[config.mk]
export PLATFORM = asap7
export DESIGN_NAME = windowed_watchdog_timer
export DESIGN_NICKNAME = d
export VERILOG_FILES = /design/src/rtl/windowed_watchdog_timer.sv
export SDC_FILE = /design/constraint.sdc
export NUM_CORES = 1
export LEC_CHECK = 0
export ABC_AREA = 1
export BUFFER_PORTS_ARGS = -buffer_cell BUFx3_ASAP7_75t_R
export CAP_MARGIN = 15
export CORE_MARGIN = 2
export CORE_UTILIZATION = 50
export CORNER = TC
export DETAILED_ROUTE_END_ITERATION = 12
export GPL_TIMING_DRIVEN = 0
export PLACE_DENSITY_LB_ADDON = 0.1
export SLEW_MARGIN = 0
export SYNTH_ARGS = -nofsm -noshare
export SYNTH_HDL_FRONTEND = slang
export SYNTH_SLANG_ARGS = --single-unit
export TNS_END_PERCENT = 10
[constraint.sdc]
# times in ps, capacitances in fF
create_clock -name clk -period 225 [get_ports clk]
set_input_delay 45 -clock clk [delete_from_list [all_inputs] [get_ports clk]]
set_output_delay 45 -clock clk [all_outputs]
set_load 2 [all_outputs]
[src/rtl/windowed_watchdog_timer.sv]
// Windowed watchdog timer.
// Counts cycles while enabled. A service kick inside the legal window restarts
// the count. Reaching TIMEOUT-1 without a kick causes a bite: a registered
// reset pulse RST_PULSE cycles wide, plus a cause code and a saturating bite count.
// Optional macro WDT_WINDOW_EN makes a kick before WIN_OPEN an early-kick bite.
module windowed_watchdog_timer #(
    parameter int CNT_W     = 16,
    parameter int TIMEOUT   = 100,
    parameter int WIN_OPEN  = 25,
    parameter int WARN_AT   = 80,
    parameter int RST_PULSE = 4
) (
    input  logic             clk,
    input  logic             rst,
    input  logic             wd_en,
    input  logic             kick,
    output logic             rst_o,
    output logic             warn_o,
    output logic [1:0]       cause_o,
    output logic [7:0]       bite_cnt_o,
    output logic [CNT_W-1:0] cnt_o
);

    localparam longint CNT_MAX = (64'd1 << CNT_W) - 64'd1;
    localparam int     PW      = (RST_PULSE > 1) ? $clog2(RST_PULSE) : 1;

    // Reject parameter sets that would let the counter wrap or the window invert.
    generate
        if (!(WIN_OPEN > 0 && WIN_OPEN <= WARN_AT && WARN_AT < TIMEOUT &&
              longint'(TIMEOUT) <= CNT_MAX && RST_PULSE >= 1)) begin : g_bad_params
            $error("windowed_watchdog_timer: illegal parameter combination");
        end
    endgenerate

    localparam logic [CNT_W-1:0] CNT_TOP   = CNT_W'(TIMEOUT - 1);
    localparam logic [CNT_W-1:0] WARN_PRE  = CNT_W'(WARN_AT - 1);
    localparam logic [PW-1:0]    PULSE_TOP = PW'(RST_PULSE - 1);

    localparam logic [1:0] CAUSE_TIMEOUT = 2'b01;
    localparam logic [1:0] CAUSE_EARLY   = 2'b10;

    typedef enum logic [1:0] {
        IDLE  = 2'd0,
        COUNT = 2'd1,
        BITE  = 2'd2
    } state_t;

    state_t           state_q;
    logic [CNT_W-1:0] cnt_q;
    logic [PW-1:0]    pulse_q;
    logic             rst_q;
    logic             warn_q;
    logic [1:0]       cause_q;
    logic [7:0]       bite_cnt_q;

    logic kick_ok;
    logic kick_early;

`ifdef WDT_WINDOW_EN
    assign kick_ok    = kick && (cnt_q >= CNT_W'(WIN_OPEN));
    assign kick_early = kick && !kick_ok;
`else
    assign kick_ok    = kick;
    assign kick_early = 1'b0;
`endif

    // Single FSM: state, counter and every output are registered together.
    always_ff @(posedge clk) begin
        if (rst) begin
            state_q    <= IDLE;
            cnt_q      <= '0;
            pulse_q    <= '0;
            rst_q      <= 1'b0;
            warn_q     <= 1'b0;
            cause_q    <= 2'b00;
            bite_cnt_q <= 8'd0;
        end else begin
            case (state_q)
                IDLE: begin
                    cnt_q  <= '0;
                    warn_q <= 1'b0;
                    rst_q  <= 1'b0;
                    if (wd_en) state_q <= COUNT;
                end
                COUNT: begin
                    if (!wd_en) begin
                        // Disable wins over kick and expiry in the same cycle.
                        state_q <= IDLE;
                        cnt_q   <= '0;
                        warn_q  <= 1'b0;
                    end else if (kick_ok) begin
                        // Valid kick also wins over expiry at CNT_TOP.
                        cnt_q  <= '0;
                        warn_q <= 1'b0;
                    end else if (kick_early || cnt_q == CNT_TOP) begin
                        state_q <= BITE;
                        cnt_q   <= '0;
                        warn_q  <= 1'b0;
                        rst_q   <= 1'b1;
                        pulse_q <= '0;
                        cause_q <= kick_early ? CAUSE_EARLY : CAUSE_TIMEOUT;
                        if (bite_cnt_q != 8'hFF) bite_cnt_q <= bite_cnt_q + 8'd1;
                    end else begin
                        cnt_q  <= cnt_q + 1'b1;
                        warn_q <= (cnt_q >= WARN_PRE);
                    end
                end
                BITE: begin
                    // kick and wd_en are only looked at when the pulse ends.
                    cnt_q  <= '0;
                    warn_q <= 1'b0;
                    if (pulse_q == PULSE_TOP) begin
                        rst_q   <= 1'b0;
                        state_q <= wd_en ? COUNT : IDLE;
                    end else begin
                        pulse_q <= pulse_q + 1'b1;
                    end
                end
                default: begin
                    state_q <= IDLE;
                    cnt_q   <= '0;
                    warn_q  <= 1'b0;
                    rst_q   <= 1'b0;
                end
            endcase
        end
    end

    assign rst_o      = rst_q;
    assign warn_o     = warn_q;
    assign cause_o    = cause_q;
    assign bite_cnt_o = bite_cnt_q;
    assign cnt_o      = cnt_q;

endmodule

Word level (Yosys, flattened, before mapping)
Cells that the tools add are included.

word-level totals
  bits in registers = 31
  bits of input ports = 4
  word-level logic and storage cells = 52

cells by class
  $lt $le $gt $ge = 1
  reductions and logical operators = 8
  add/sub/neg operators = 3
  bitwise logic cells = 3
  equal/unequal tests = 13
  multiplexer cells = 17

operators with widths
  cell                                                                                  count
  2-bit two-way mux                                                                     9
  16-bit by 1-bit adder with 16-bit output, second input constant                       1
  16-bit by 7-bit equality test with 1-bit output, second input constant                1
  16-bit by 7-bit greater-or-equal comparator with 1-bit output, second input constant  1
  2-bit != test, second input constant                                                  6
  4-bit AND reduction                                                                   3
  5-bit AND reduction                                                                   2
  8-bit by 1-bit adder with 8-bit output, second input constant                         1
  8-bit != test, second input constant                                                  1
  3-bit != test, second input constant                                                  2
  2-bit case mux with 3 select lines                                                    1
  1-bit two-way mux                                                                     5
  5-bit OR reduction                                                                    1
  2-bit equality test, second input constant                                            2
  2-bit case mux with 2 select lines                                                    1
  1-bit inverter                                                                        3
  2-bit by 1-bit adder with 2-bit output, second input constant                         1
  2-bit by 1-bit equality test with 1-bit output, second input constant                 1
  2-bit zero test                                                                       1
  1-bit case mux with 2 select lines                                                    1
  2-bit nonzero test                                                                    1

Depth between registers and ports, before layout
Gate-level depths: netlist of run 1.

  word-level depth = 5
  mapped depth = 9

Worst setup path before layout of run 1
No wires, ideal clock.

  kind = register -> register
  start point = reg cnt_q[0], in the netlist cnt_o[0]
  end point = reg cnt_q[6], in the netlist cnt_o[6]
  library setup time = 19.3 ps
  path buffers = 1
  stages on the path, launching flop included = 8
  required time = 205.7 ps
  slack = -32.1 ps
  clock period less this slack = 257.1 ps
  arrival time = 237.8 ps
  cells stage by stage = DFFHQNx1 -> NOR2x2 -> AND2x4 -> NAND2x2 -> NOR2x2 -> NOR3x2 -> BUFx6f -> AND3x4

on the way
  word-level cells in the longest chain between the ends = 2
  elaborated cells between the ends (all ways) = 3
  those cells by class = 1 x add/sub; 1 x eq/ne; 1 x reduce/logical

ends and longest elaborated chain
  item                                                                                              line  RTL
  from (decl)                                                                                       49    logic [CNT_W-1:0] cnt_q;
  from (signal assigned)                                                                            104   cnt_q <= cnt_q + 1'b1;
  parallel branches: the longest is 2 deep, another holds 16-bit by 1-bit adder with 16-bit output  -

Several ways; the timed one is not identified.
A chain may end at the register's enable or synchronous reset.

Worst setup path in the final report of run 1
  start point = reg cnt_q[7], in the netlist cnt_o[7]
  end point = reg cnt_q[10], in the netlist cnt_o[10]

The elaborated chain is that of the path after synthesis.

==> flow_metrics.env, run 1 <==
export IMPL_m4_usage=0.0265
export IMPL_yosysMostFrequentCell="INVx1"
export IMPL_reg2reg_depth=7
export IMPL_synth_adder_area_share=0
export IMPL_dp_cells=297
export IMPL_vias=1850
export IMPL_die_area_um2=128
export IMPL_power_density_nw_per_um2=8190
export IMPL_fmax_mhz=4090
export IMPL_ys_seq_area_frac=0.337
export IMPL_grt_use_total=0.0471
export IMPL_syn2layout_area_growth_pct=33.9
export IMPL_synth_comb_area_leader="simple AND/OR/NAND/NOR gates"
export IMPL_die_h_um=11.3
export IMPL_period_share=1.09
export IMPL_cp_slowest_cell="DFFHQNx1"
export IMPL_vdd_ir_drop_worst_uv=2410
export IMPL_fin_nets=289
export IMPL_start_util=0.529
export IMPL_netlist_top_cell_by_area="DFFHQNx1"
export IMPL_place_congestion=0.544
export IMPL_timing_hold_ws_ps=19.0
export IMPL_cts_hold_buf=0
export IMPL_path_max_fanout=6
export IMPL_pre_cts_slack_ps=-51.3
export IMPL_start_kind="register"
export IMPL_critPathBufInv=1
export IMPL_setup_slack_ps=-19.7
export IMPL_cpPeakStageDelay_ps=70
export IMPL_startpoint="cnt_o[7]$_SDFF_PP0_"
export IMPL_grt_busiest_layer="M3"
export IMPL_grt_setup_unrepaired="true"
export IMPL_grt_pass1_wl_um=774
export IMPL_tightest_slew_ps=55.2
export IMPL_synth_compound_area_share=0.162
export IMPL_drv_slew=0
export IMPL_synthSimpleGateAreaFrac=0.395
export IMPL_synth_fp_nets=220
export IMPL_dp_hpwl_um=340
export IMPL_viasPerCell=5.47
export IMPL_drtAntennaViolNets=0
export IMPL_clk_latency_ps=52
export IMPL_multi_input_area_um2=15.8
export IMPL_synthArstFlopShare=0
export IMPL_hp_class="in -> reg"
export IMPL_synth_area_leaders="DFFHQNx1, NAND2x1, OAI21x1, INVx1, NOR2x1"
export IMPL_critPathCapture="cnt_o[10]$_SDFF_PP0_"
export IMPL_m3_length_um=238
export IMPL_status="finished with violations"
export IMPL_total_power_w=0.000295
export IMPL_ys_types=27
export IMPL_cp_cell_sequence="NAND2x1 > NOR2x1 > NAND2x2 > NOR2x2 > NOR3x2 > BUFx6f > AND3x4"
export IMPL_first_global_vias=1741
export IMPL_num_antenna_cells=0
export IMPL_drt_iter0_drc=17
export IMPL_synth_area_per_cell_um2=0.124
export IMPL_portBuffers=29
export IMPL_violations="setup timing"
export IMPL_fillers=277
export IMPL_syn_inst=216
export IMPL_drc=0
export IMPL_period_needed_ps=245
export IMPL_cp_top_family="simple AND/OR/NAND/NOR gates"
export IMPL_synth_xor_area_frac=0.0119
export IMPL_worst_setup_path_type="reg -> reg"
export IMPL_r2r_end="cnt_o[10]$_SDFF_PP0_"
export IMPL_yosys_area_top_type_share=0.337
export IMPL_clk_pin_slew_ps=33
export IMPL_drive_above_1_share=0.479
export IMPL_first_pass_iters=4
export IMPL_setup_violations=26
export IMPL_cts_buffer_depth=2
export IMPL_crit_required_ps=265
export IMPL_grt_max_degree=11
export IMPL_synth_commonest_cells="INVx1, DFFHQNx1, NAND2x1, NOR2x1, OAI21x1"
export IMPL_maxCapViolCount=0
export IMPL_mappedNetlistArea_um2=26.9
export IMPL_wire_per_inst_um=1.38
export IMPL_cts_max_level=2
export IMPL_timing_rr_start="cnt_o[7]$_SDFF_PP0_"
export IMPL_numCtsBuffers=5
export IMPL_use_m3=0.0956
export IMPL_core_area_um2=50.8
export IMPL_tns_ps=-348
export IMPL_drt_m2_wl_um=175
export IMPL_timing_final_hold_violations=0
export IMPL_seqCellArea_um2=9.04
export IMPL_synthFlopType="DFFHQNx1"
export IMPL_relSlewSlack=0.827
export IMPL_cts_root_buf="BUFx2"
export IMPL_cts_sinks=31
export IMPL_wl_um=467
export IMPL_m2_usage=0.0896
export IMPL_endpoint_kind="register"
export IMPL_die_x_um=11.3
export IMPL_boundaryPins=32
export IMPL_cp_depth=7
export IMPL_overflow=0
export IMPL_cts_tree="done"
export IMPL_r2r_slack_ps=-20
export IMPL_yosys_warnings=1
export IMPL_rows=26
export IMPL_power_leakage_nw=41.9
export IMPL_arrival_ps=285
export IMPL_finClkSkew_ps=5.13
export IMPL_wl_m4_um=37
export IMPL_ys_ff_latch=31
export IMPL_instances_no_fill=338
[cell families (layout without fill, tap and decap cells)]
group / after synthesis / count (layout)
compound gates: 39 / 39
xor+xnor: 2 / 2
buf+inv: 49 / 119
flops: 31 / 31
other cells: 1 / 1
simple gates: 94 / 94
[worst min path at each step]
stage                                   from                         end  depth (start not counted)  slack [ps]
after CTS                                rst     state_q[0]$_SDFFE_PP0P_                          2          18
final                                    rst  bite_cnt_o[7]$_SDFFE_PP0P_                          2          19
after global placement    rst_o$_SDFFE_PP0P_          rst_o$_SDFFE_PP0P_                          1          53
after floorplan           rst_o$_SDFFE_PP0P_          rst_o$_SDFFE_PP0P_                          1          51
after global routing                     rst     state_q[0]$_SDFFE_PP0P_                          2          16
after detailed placement  rst_o$_SDFFE_PP0P_          rst_o$_SDFFE_PP0P_                          1          53
[stage by stage]
step                cell area (um2)  utilization
floorplan                      26.9            -
global placement               30.9        0.608
detailed placement             30.9        0.608
CTS                            34.1        0.671
global route                   36.0        0.708
finish                         36.0        0.708
[layer usage]
layer / up-vias / share of wire
M7: - / 0
M6: 0 / 0
M5: 0 / 0.032
M4: 23 / 0.079
M2: 962 / 0.37
M1: 800 / -
M3: 65 / 0.51
[state kept, by name (all words and copies together), names as in the netlist]
register    flops
rst_o           1
cause_o         1
warn_o          1
cnt_o          16
state_q         2
bite_cnt_o      8
pulse_q         2
[worst register-to-register path: stages (launching register included)]
cell      delay [ps]
DFFHQNx1          70
NAND2x1           20
NOR2x1            18
NAND2x2           21
NOR2x2            24
NOR3x2            27
BUFx6f            28
AND3x4            25
[layout by cell type (no fill, tap or decap)]
cell type / synthesis / final
OR2x2: 1 / 1
AND2x4: 1 / 2
NAND3x1: 5 / 4
NOR3x1: 2 / 1
INVx5: 0 / 1
INVx2: 6 / 11
AO21x1: 6 / 6
NAND3x2: 0 / 1
TIELOx1: 1 / 1
XOR2x2: 2 / 2
OR3x1: 4 / 4
AOI21x1: 11 / 11
NAND2x1: 21 / 21
BUFx6f: 2 / 10
NOR3x2: 1 / 2
AND2x2: 11 / 10
AND4x1: 2 / 2
OA21x2: 5 / 5
DFFHQNx1: 31 / 31
BUFx10: 0 / 1
BUFx3: 0 / 53
INVx3: 0 / 4
AND3x1: 6 / 5
AOI211x1: 1 / 1
NOR2x1: 19 / 17
OA211x2: 1 / 1
NOR2x2: 10 / 12
OAI21x1: 15 / 15
BUFx2: 2 / 7
BUFx12f: 0 / 1
INVx1: 39 / 30
NAND2x2: 5 / 5
BUFx4f: 0 / 1
AND3x4: 6 / 7
[final cells by class]
class                   instances  share of cell area
clock buffers                   7              0.0191
tie cells                       1             0.00122
well taps                      52              0.0422
inverters                      45              0.0632
plain buffers                   4              0.0122
flip-flops and latches         31               0.251
clock inverters                 1             0.00203
repair buffers                 62               0.169
multi-input cells             135               0.440
[power breakdown]
group	total (W)	internal, W	switching [W]	leakage [nW]
clock network	0.000110	0.0000509	0.0000592	0.861
registers	0.000164	0.000163	0.00000112	6.78
logic	0.0000204	0.00000857	0.0000118	34.2
[timing repair]
item / CTS / global route
endpoints found under the setup margin: 31 / 41
resized for setup: 16 / 18
cloned: 1 / 0
pin swaps: 12 / 8
setup buffers: 20 / 12
(Power assumes the default switching activity.)
==> run 2: changes to the inputs <==
--- a/config.mk
+++ b/config.mk
@@ -8,6 +8,7 @@
 export ABC_AREA = 1
 export BUFFER_PORTS_ARGS = -buffer_cell BUFx3_ASAP7_75t_R
 export CAP_MARGIN = 15
+export CORE_ASPECT_RATIO = 0.5
 export CORE_MARGIN = 2
 export CORE_UTILIZATION = 50
 export CORNER = TC
==> flow_metrics.env, run 2 (same netlist as run 1, synthesis figures left out) <==
export IMPL_setup_violations=27
export IMPL_first_pass_iters=3
export IMPL_wl_um=453
export IMPL_die_h_um=9.18
export IMPL_r2r_slack_ps=-21
export IMPL_drv_slew=0
export IMPL_syn2layout_area_growth_pct=27.9
export IMPL_wire_per_inst_um=1.43
export IMPL_vdd_ir_drop_worst_uv=3900
export IMPL_cts_max_level=2
export IMPL_cts_root_buf="BUFx2"
export IMPL_start_kind="register"
export IMPL_pre_cts_slack_ps=-48.7
export IMPL_first_global_vias=1698
export IMPL_die_area_um2=132
export IMPL_pwr_share_comb=0.070
export IMPL_num_antenna_cells=0
export IMPL_critPathBufInv=1
export IMPL_grt_max_degree=10
export IMPL_cts_hold_buf=0
export IMPL_dp_hpwl_um=346
export IMPL_pwr_share_seq=0.565
export IMPL_cts_tree="done"
export IMPL_power_leakage_nw=39.0
export IMPL_crit_required_ps=264
export IMPL_numCtsBuffers=5
export IMPL_viasPerCell=5.75
export IMPL_start_util=0.539
export IMPL_hp_class="in -> reg"
export IMPL_timing_rr_start="cnt_o[0]$_SDFF_PP0_"
export IMPL_die_x_um=14.4
export IMPL_timing_hold_ws_ps=20.9
export IMPL_period_share=1.09
export IMPL_clock_power_share=0.365
export IMPL_cpPeakStageDelay_ps=68
export IMPL_switching_share=0.238
export IMPL_grt_setup_unrepaired="true"
export IMPL_seqCellArea_um2=9.04
export IMPL_tightest_slew_ps=55.8
export IMPL_drtAntennaViolNets=0
export IMPL_critPathCapture="cnt_o[8]$_SDFF_PP0_"
export IMPL_power_density_nw_per_um2=8450
export IMPL_portBuffers=29
export IMPL_layout_commonest_cell="BUFx3"
export IMPL_reg2reg_depth=7
export IMPL_layout_common_cells="BUFx3, INVx1, DFFHQNx1"
export IMPL_finClkSkew_ps=4.85
export IMPL_power_internal_w=0.000221
export IMPL_worst_setup_path_type="reg -> reg"
export IMPL_boundaryPins=32
export IMPL_tns_ps=-415
export IMPL_cp_top_family="simple AND/OR/NAND/NOR gates"
export IMPL_drive_above_1_share=0.456
export IMPL_startpoint="cnt_o[0]$_SDFF_PP0_"
export IMPL_clk_pin_slew_ps=31
export IMPL_arrival_ps=285
export IMPL_period_needed_ps=246
export IMPL_grt_use_total=0.0432
export IMPL_grt_pass1_wl_um=763
export IMPL_place_congestion=0.544
export IMPL_r2r_end="cnt_o[8]$_SDFF_PP0_"
export IMPL_path_max_fanout=6
export IMPL_core_area_um2=49.9
export IMPL_fin_nets=284
export IMPL_instances_no_fill=317
export IMPL_m3_length_um=219
export IMPL_cts_sinks=31
export IMPL_crit_path_frequent_cell="NOR2x2"
export IMPL_maxCapViolCount=0
export IMPL_vias=1822
export IMPL_relSlewSlack=0.826
export IMPL_overflow=0
export IMPL_violations="setup timing"
export IMPL_fillers=274
export IMPL_wl_m4_um=32
export IMPL_fmax_mhz=4060
export IMPL_multi_input_area_um2=15.6
export IMPL_cp_depth=7
export IMPL_setup_slack_ps=-21.2
export IMPL_endpoint_kind="register"
export IMPL_drc=0
export IMPL_rows=18
export IMPL_cp_slowest_cell="DFFHQNx1"
export IMPL_drt_m2_wl_um=189
export IMPL_status="finished with violations"
export IMPL_drt_iter0_drc=38
export IMPL_cts_buffer_depth=2
export IMPL_cp_cell_sequence="NOR2x2 > AND2x4 > NAND2x2 > NOR2x2 > NOR3x2 > BUFx6f > AND3x4"
export IMPL_total_power_w=0.000290
export IMPL_p_switching_w=0.0000691
export IMPL_clk_latency_ps=51
export IMPL_dp_cells=281
export IMPL_largest_register_ffs=16
export IMPL_timing_final_hold_violations=0
==> run 2: cell types whose count changed in the layout (fill, tap and decap cells not counted) <==
cell / change
INVx1: +2
INVx5: -1
INVx2: -3
NOR2x1: +2
AND3x2: +1
BUFx12f: -1
NOR2x2: -2
BUFx2: +2
BUFx6f: -4
BUFx4f: -1
INVx3: +1
AND3x4: -1
==> run 2: final cells by class <==
class                      count  share of cell area
multi-input combinational    135               0.455
clock buffer                   8              0.0208
tap                           36              0.0306
inverter                      45              0.0649
sequential                    31               0.263
tie                            1             0.00127
buffer                         4              0.0127
timing repair buffer          57               0.152
==> run 2: how the worst min path moves through the flow <==
stage,from,end,slack (ps),cells past startpoint
after floorplan,rst_o$_SDFFE_PP0P_,rst_o$_SDFFE_PP0P_,51,1
after global placement,rst_o$_SDFFE_PP0P_,rst_o$_SDFFE_PP0P_,53,1
after detailed placement,rst_o$_SDFFE_PP0P_,rst_o$_SDFFE_PP0P_,54,1
after CTS,rst,bite_cnt_o[7]$_SDFFE_PP0P_,19,2
after global routing,rst,bite_cnt_o[7]$_SDFFE_PP0P_,17,2
final,rst,bite_cnt_o[7]$_SDFFE_PP0P_,21,2
==> run 2: metal layers <==
| layer | up-vias | global-route usage | part of all wire |
|---|---|---|---|
| M6 | 0 | 0 | 0 |
| M7 | - | 0 | 0 |
| M5 | 0 | 0.0113 | 0.024 |
| M3 | 60 | 0.0830 | 0.48 |
| M2 | 949 | 0.0911 | 0.42 |
| M1 | 791 | - | - |
| M4 | 22 | 0.0248 | 0.071 |
==> run 2: through the flow <==
step	cell area, um2	utilization
floorplan	26.9	-
global placement	30.4	0.611
detailed placement	30.4	0.611
CTS	33.1	0.663
global route	34.4	0.689
finish	34.4	0.689
==> run 2: power groups by stage <==
stage / clock network [W] / logic, W / registers, W
5_1_grt: 0.000113 / 0.0000213 / 0.000164
3_5_place_dp: 0 / 0.0000185 / 0.000171
6_report: 0.000106 / 0.0000202 / 0.000164
2_1_floorplan: 0 / 0.0000159 / 0.000171
3_3_place_gp: 0 / 0.0000184 / 0.000171
4_1_cts: 0.000107 / 0.0000201 / 0.000164
==> run 2: timing repair <==
action | 4_1_cts | 5_1_grt
resized for setup | 7 | 14
gates cloned | 1 | 0
setup buffers | 18 | 9
pin swaps | 10 | 11
setup endpoints to repair | 30 | 34
==> run 3: changes to the inputs <==
--- a/config.mk
+++ b/config.mk
@@ -9,8 +9,7 @@
 export BUFFER_PORTS_ARGS = -buffer_cell BUFx3_ASAP7_75t_R
 export CAP_MARGIN = 15
 export CORE_ASPECT_RATIO = 0.5
-export CORE_MARGIN = 2
-export CORE_UTILIZATION = 50
+export CORE_UTILIZATION = 30
 export CORNER = TC
 export DETAILED_ROUTE_END_ITERATION = 12
 export GPL_TIMING_DRIVEN = 0
==> constraint.sdc (replaced) <==
# times in ps, capacitances in fF
create_clock -name clk -period 225 [get_ports clk]
set_input_delay 0 -clock clk [delete_from_list [all_inputs] [get_ports clk]]
set_output_delay 0 -clock clk [all_outputs]
set_load 2 [all_outputs]
==> flow_metrics.env, run 3 (same netlist as run 1, synthesis figures left out) <==
export IMPL_timing_final_hold_violations=0
export IMPL_cts_tree="done"
export IMPL_grt_max_degree=11
export IMPL_violations="setup timing"
export IMPL_setup_violations=28
export IMPL_layout_commonest_cell="BUFx3"
export IMPL_endpoint_kind="register"
export IMPL_status="finished with violations"
export IMPL_hp_class="in -> reg"
export IMPL_die_area_um2=134
export IMPL_period_share=1.08
export IMPL_instances_no_fill=335
export IMPL_first_global_vias=1795
export IMPL_wl_m4_um=36
export IMPL_syn2layout_area_growth_pct=30.7
export IMPL_start_kind="register"
export IMPL_relSlewSlack=0.835
export IMPL_setup_slack_ps=-16.9
export IMPL_fmax_mhz=4130
export IMPL_drt_iter0_drc=11
export IMPL_cts_buffer_depth=2
export IMPL_drt_m2_wl_um=199
export IMPL_rows=24
export IMPL_finClkSkew_ps=3.24
export IMPL_path_max_fanout=5
export IMPL_crit_required_ps=269
export IMPL_overflow=0
export IMPL_dp_cells=293
export IMPL_drc=0
export IMPL_portBuffers=29
export IMPL_first_pass_iters=2
export IMPL_clk_pin_slew_ps=20
export IMPL_place_congestion=0.509
export IMPL_drtAntennaViolNets=0
export IMPL_cpPeakStageDelay_ps=65
export IMPL_grt_setup_unrepaired="true"
export IMPL_wl_um=467
export IMPL_maxCapViolCount=0
export IMPL_cp_cell_sequence="NOR2x2 > AND2x4 > NAND2x2 > BUFx6f > NOR3x2 > NAND2x2 > OAI21x1 > NOR2x2"
export IMPL_cts_sinks=31
export IMPL_num_antenna_cells=0
export IMPL_die_h_um=8.69
export IMPL_core_area_um2=86.4
export IMPL_wire_per_inst_um=1.39
export IMPL_clk_latency_ps=54
export IMPL_cts_max_level=2
export IMPL_boundaryPins=32
export IMPL_grt_pass1_wl_um=804
export IMPL_grt_use_total=0.0477
export IMPL_die_x_um=15.4
export IMPL_viasPerCell=5.39
export IMPL_pre_cts_slack_ps=-52.3
export IMPL_start_util=0.311
export IMPL_period_needed_ps=242
export IMPL_numCtsBuffers=5
export IMPL_vias=1804
export IMPL_power_leakage_nw=39.2
export IMPL_drive_above_1_share=0.446
export IMPL_cp_slowest_cell="DFFHQNx1"
export IMPL_drv_slew=0
export IMPL_vdd_ir_drop_worst_uv=2740
export IMPL_arrival_ps=286
export IMPL_layout_common_cells="BUFx3, INVx1, DFFHQNx1"
export IMPL_power_density_nw_per_um2=8880
export IMPL_m3_length_um=216
export IMPL_cts_root_buf="BUFx4"
export IMPL_worst_setup_path_type="reg -> reg"
export IMPL_tightest_slew_ps=52.7
export IMPL_largest_register_ffs=16
export IMPL_fin_nets=290
export IMPL_dp_hpwl_um=346
## run 3: cell count changes in the layout (fill, tap and decap cells not counted)
cell and delta:
INVx4 +1, INVx1 +6, BUFx4 +5, BUFx6f -1, BUFx2 +1, BUFx3 +1
INVx2 -3, INVx3 -4
## run 3: worst max-delay path, delay by kind of cell (launching register included)
kind	cells	cell delay (ps)
flops	1	65
compound gates	1	18
buf+inv	1	21
simple gates	6	122
## run 3: cell type report
| cell class | instances | area, um2 |
|---|---|---|
| plain buffers | 4 | 0.437 |
| clock buffers | 8 | 0.860 |
| fillers | 458 | 51.3 |
| inverters | 45 | 2.11 |
| multi-input cells | 135 | 15.6 |
| flip-flops and latches | 31 | 9.04 |
| well taps | 48 | 1.40 |
| tie cells | 1 | 0.0437 |
| repair buffers | 63 | 5.60 |
## run 3: timing repair
item,CTS,global route
pin swaps,18,14
hold endpoints to repair,5,0
setup buffers,24,4
setup endpoints to repair,29,30
resized for setup,8,0
hold buffers,6,0
## run 3: power breakdown
group	switching [W]	total, W	leakage (nW)	internal [W]
clock	0.0000572	0.000125	1.04	0.0000673
combinational	0.0000124	0.0000224	31.3	0.00000993
sequential	0.00000111	0.000165	6.78	0.000164
## run 3: layer usage
layer  up-vias  share of wire  GRT usage
M7           -              0          0
M6           0              0          0
M5           0          0.032     0.0161
M4          25          0.077     0.0259
M3          62           0.46     0.0869
M2         915           0.43      0.105
M1         802              -          -
## run 3: worst paths after layout
path                                   start  cells after the start                          to  slack (ps)
setup / recovery         cnt_o[1]$_SDFF_PP0_                      8  bite_cnt_o[1]$_SDFFE_PP0P_         -17
hold / removal                         wd_en                      5          rst_o$_SDFFE_PP0P_           8
setup reg to reg         cnt_o[1]$_SDFF_PP0_                      8  bite_cnt_o[1]$_SDFFE_PP0P_         -17
hold reg to reg   bite_cnt_o[7]$_SDFFE_PP0P_                      1  bite_cnt_o[7]$_SDFFE_PP0P_          53
## run 3: per-stage QoR
stage	power, W	instance area, um2	hold WS [ps]	TNS, ps	utilization
4_1_cts	0.000317	34.8	6.19	-275	0.402
5_1_grt	0.000323	35.1	7.52	-522	0.406
3_3_place_gp	0.000190	30.8	35.6	-996	0.356
2_1_floorplan	0.000187	26.9	27.9	-499	-
3_5_place_dp	0.000190	30.8	34.9	-1027	0.356
6_report	0.000312	35.1	8.38	-284	0.406
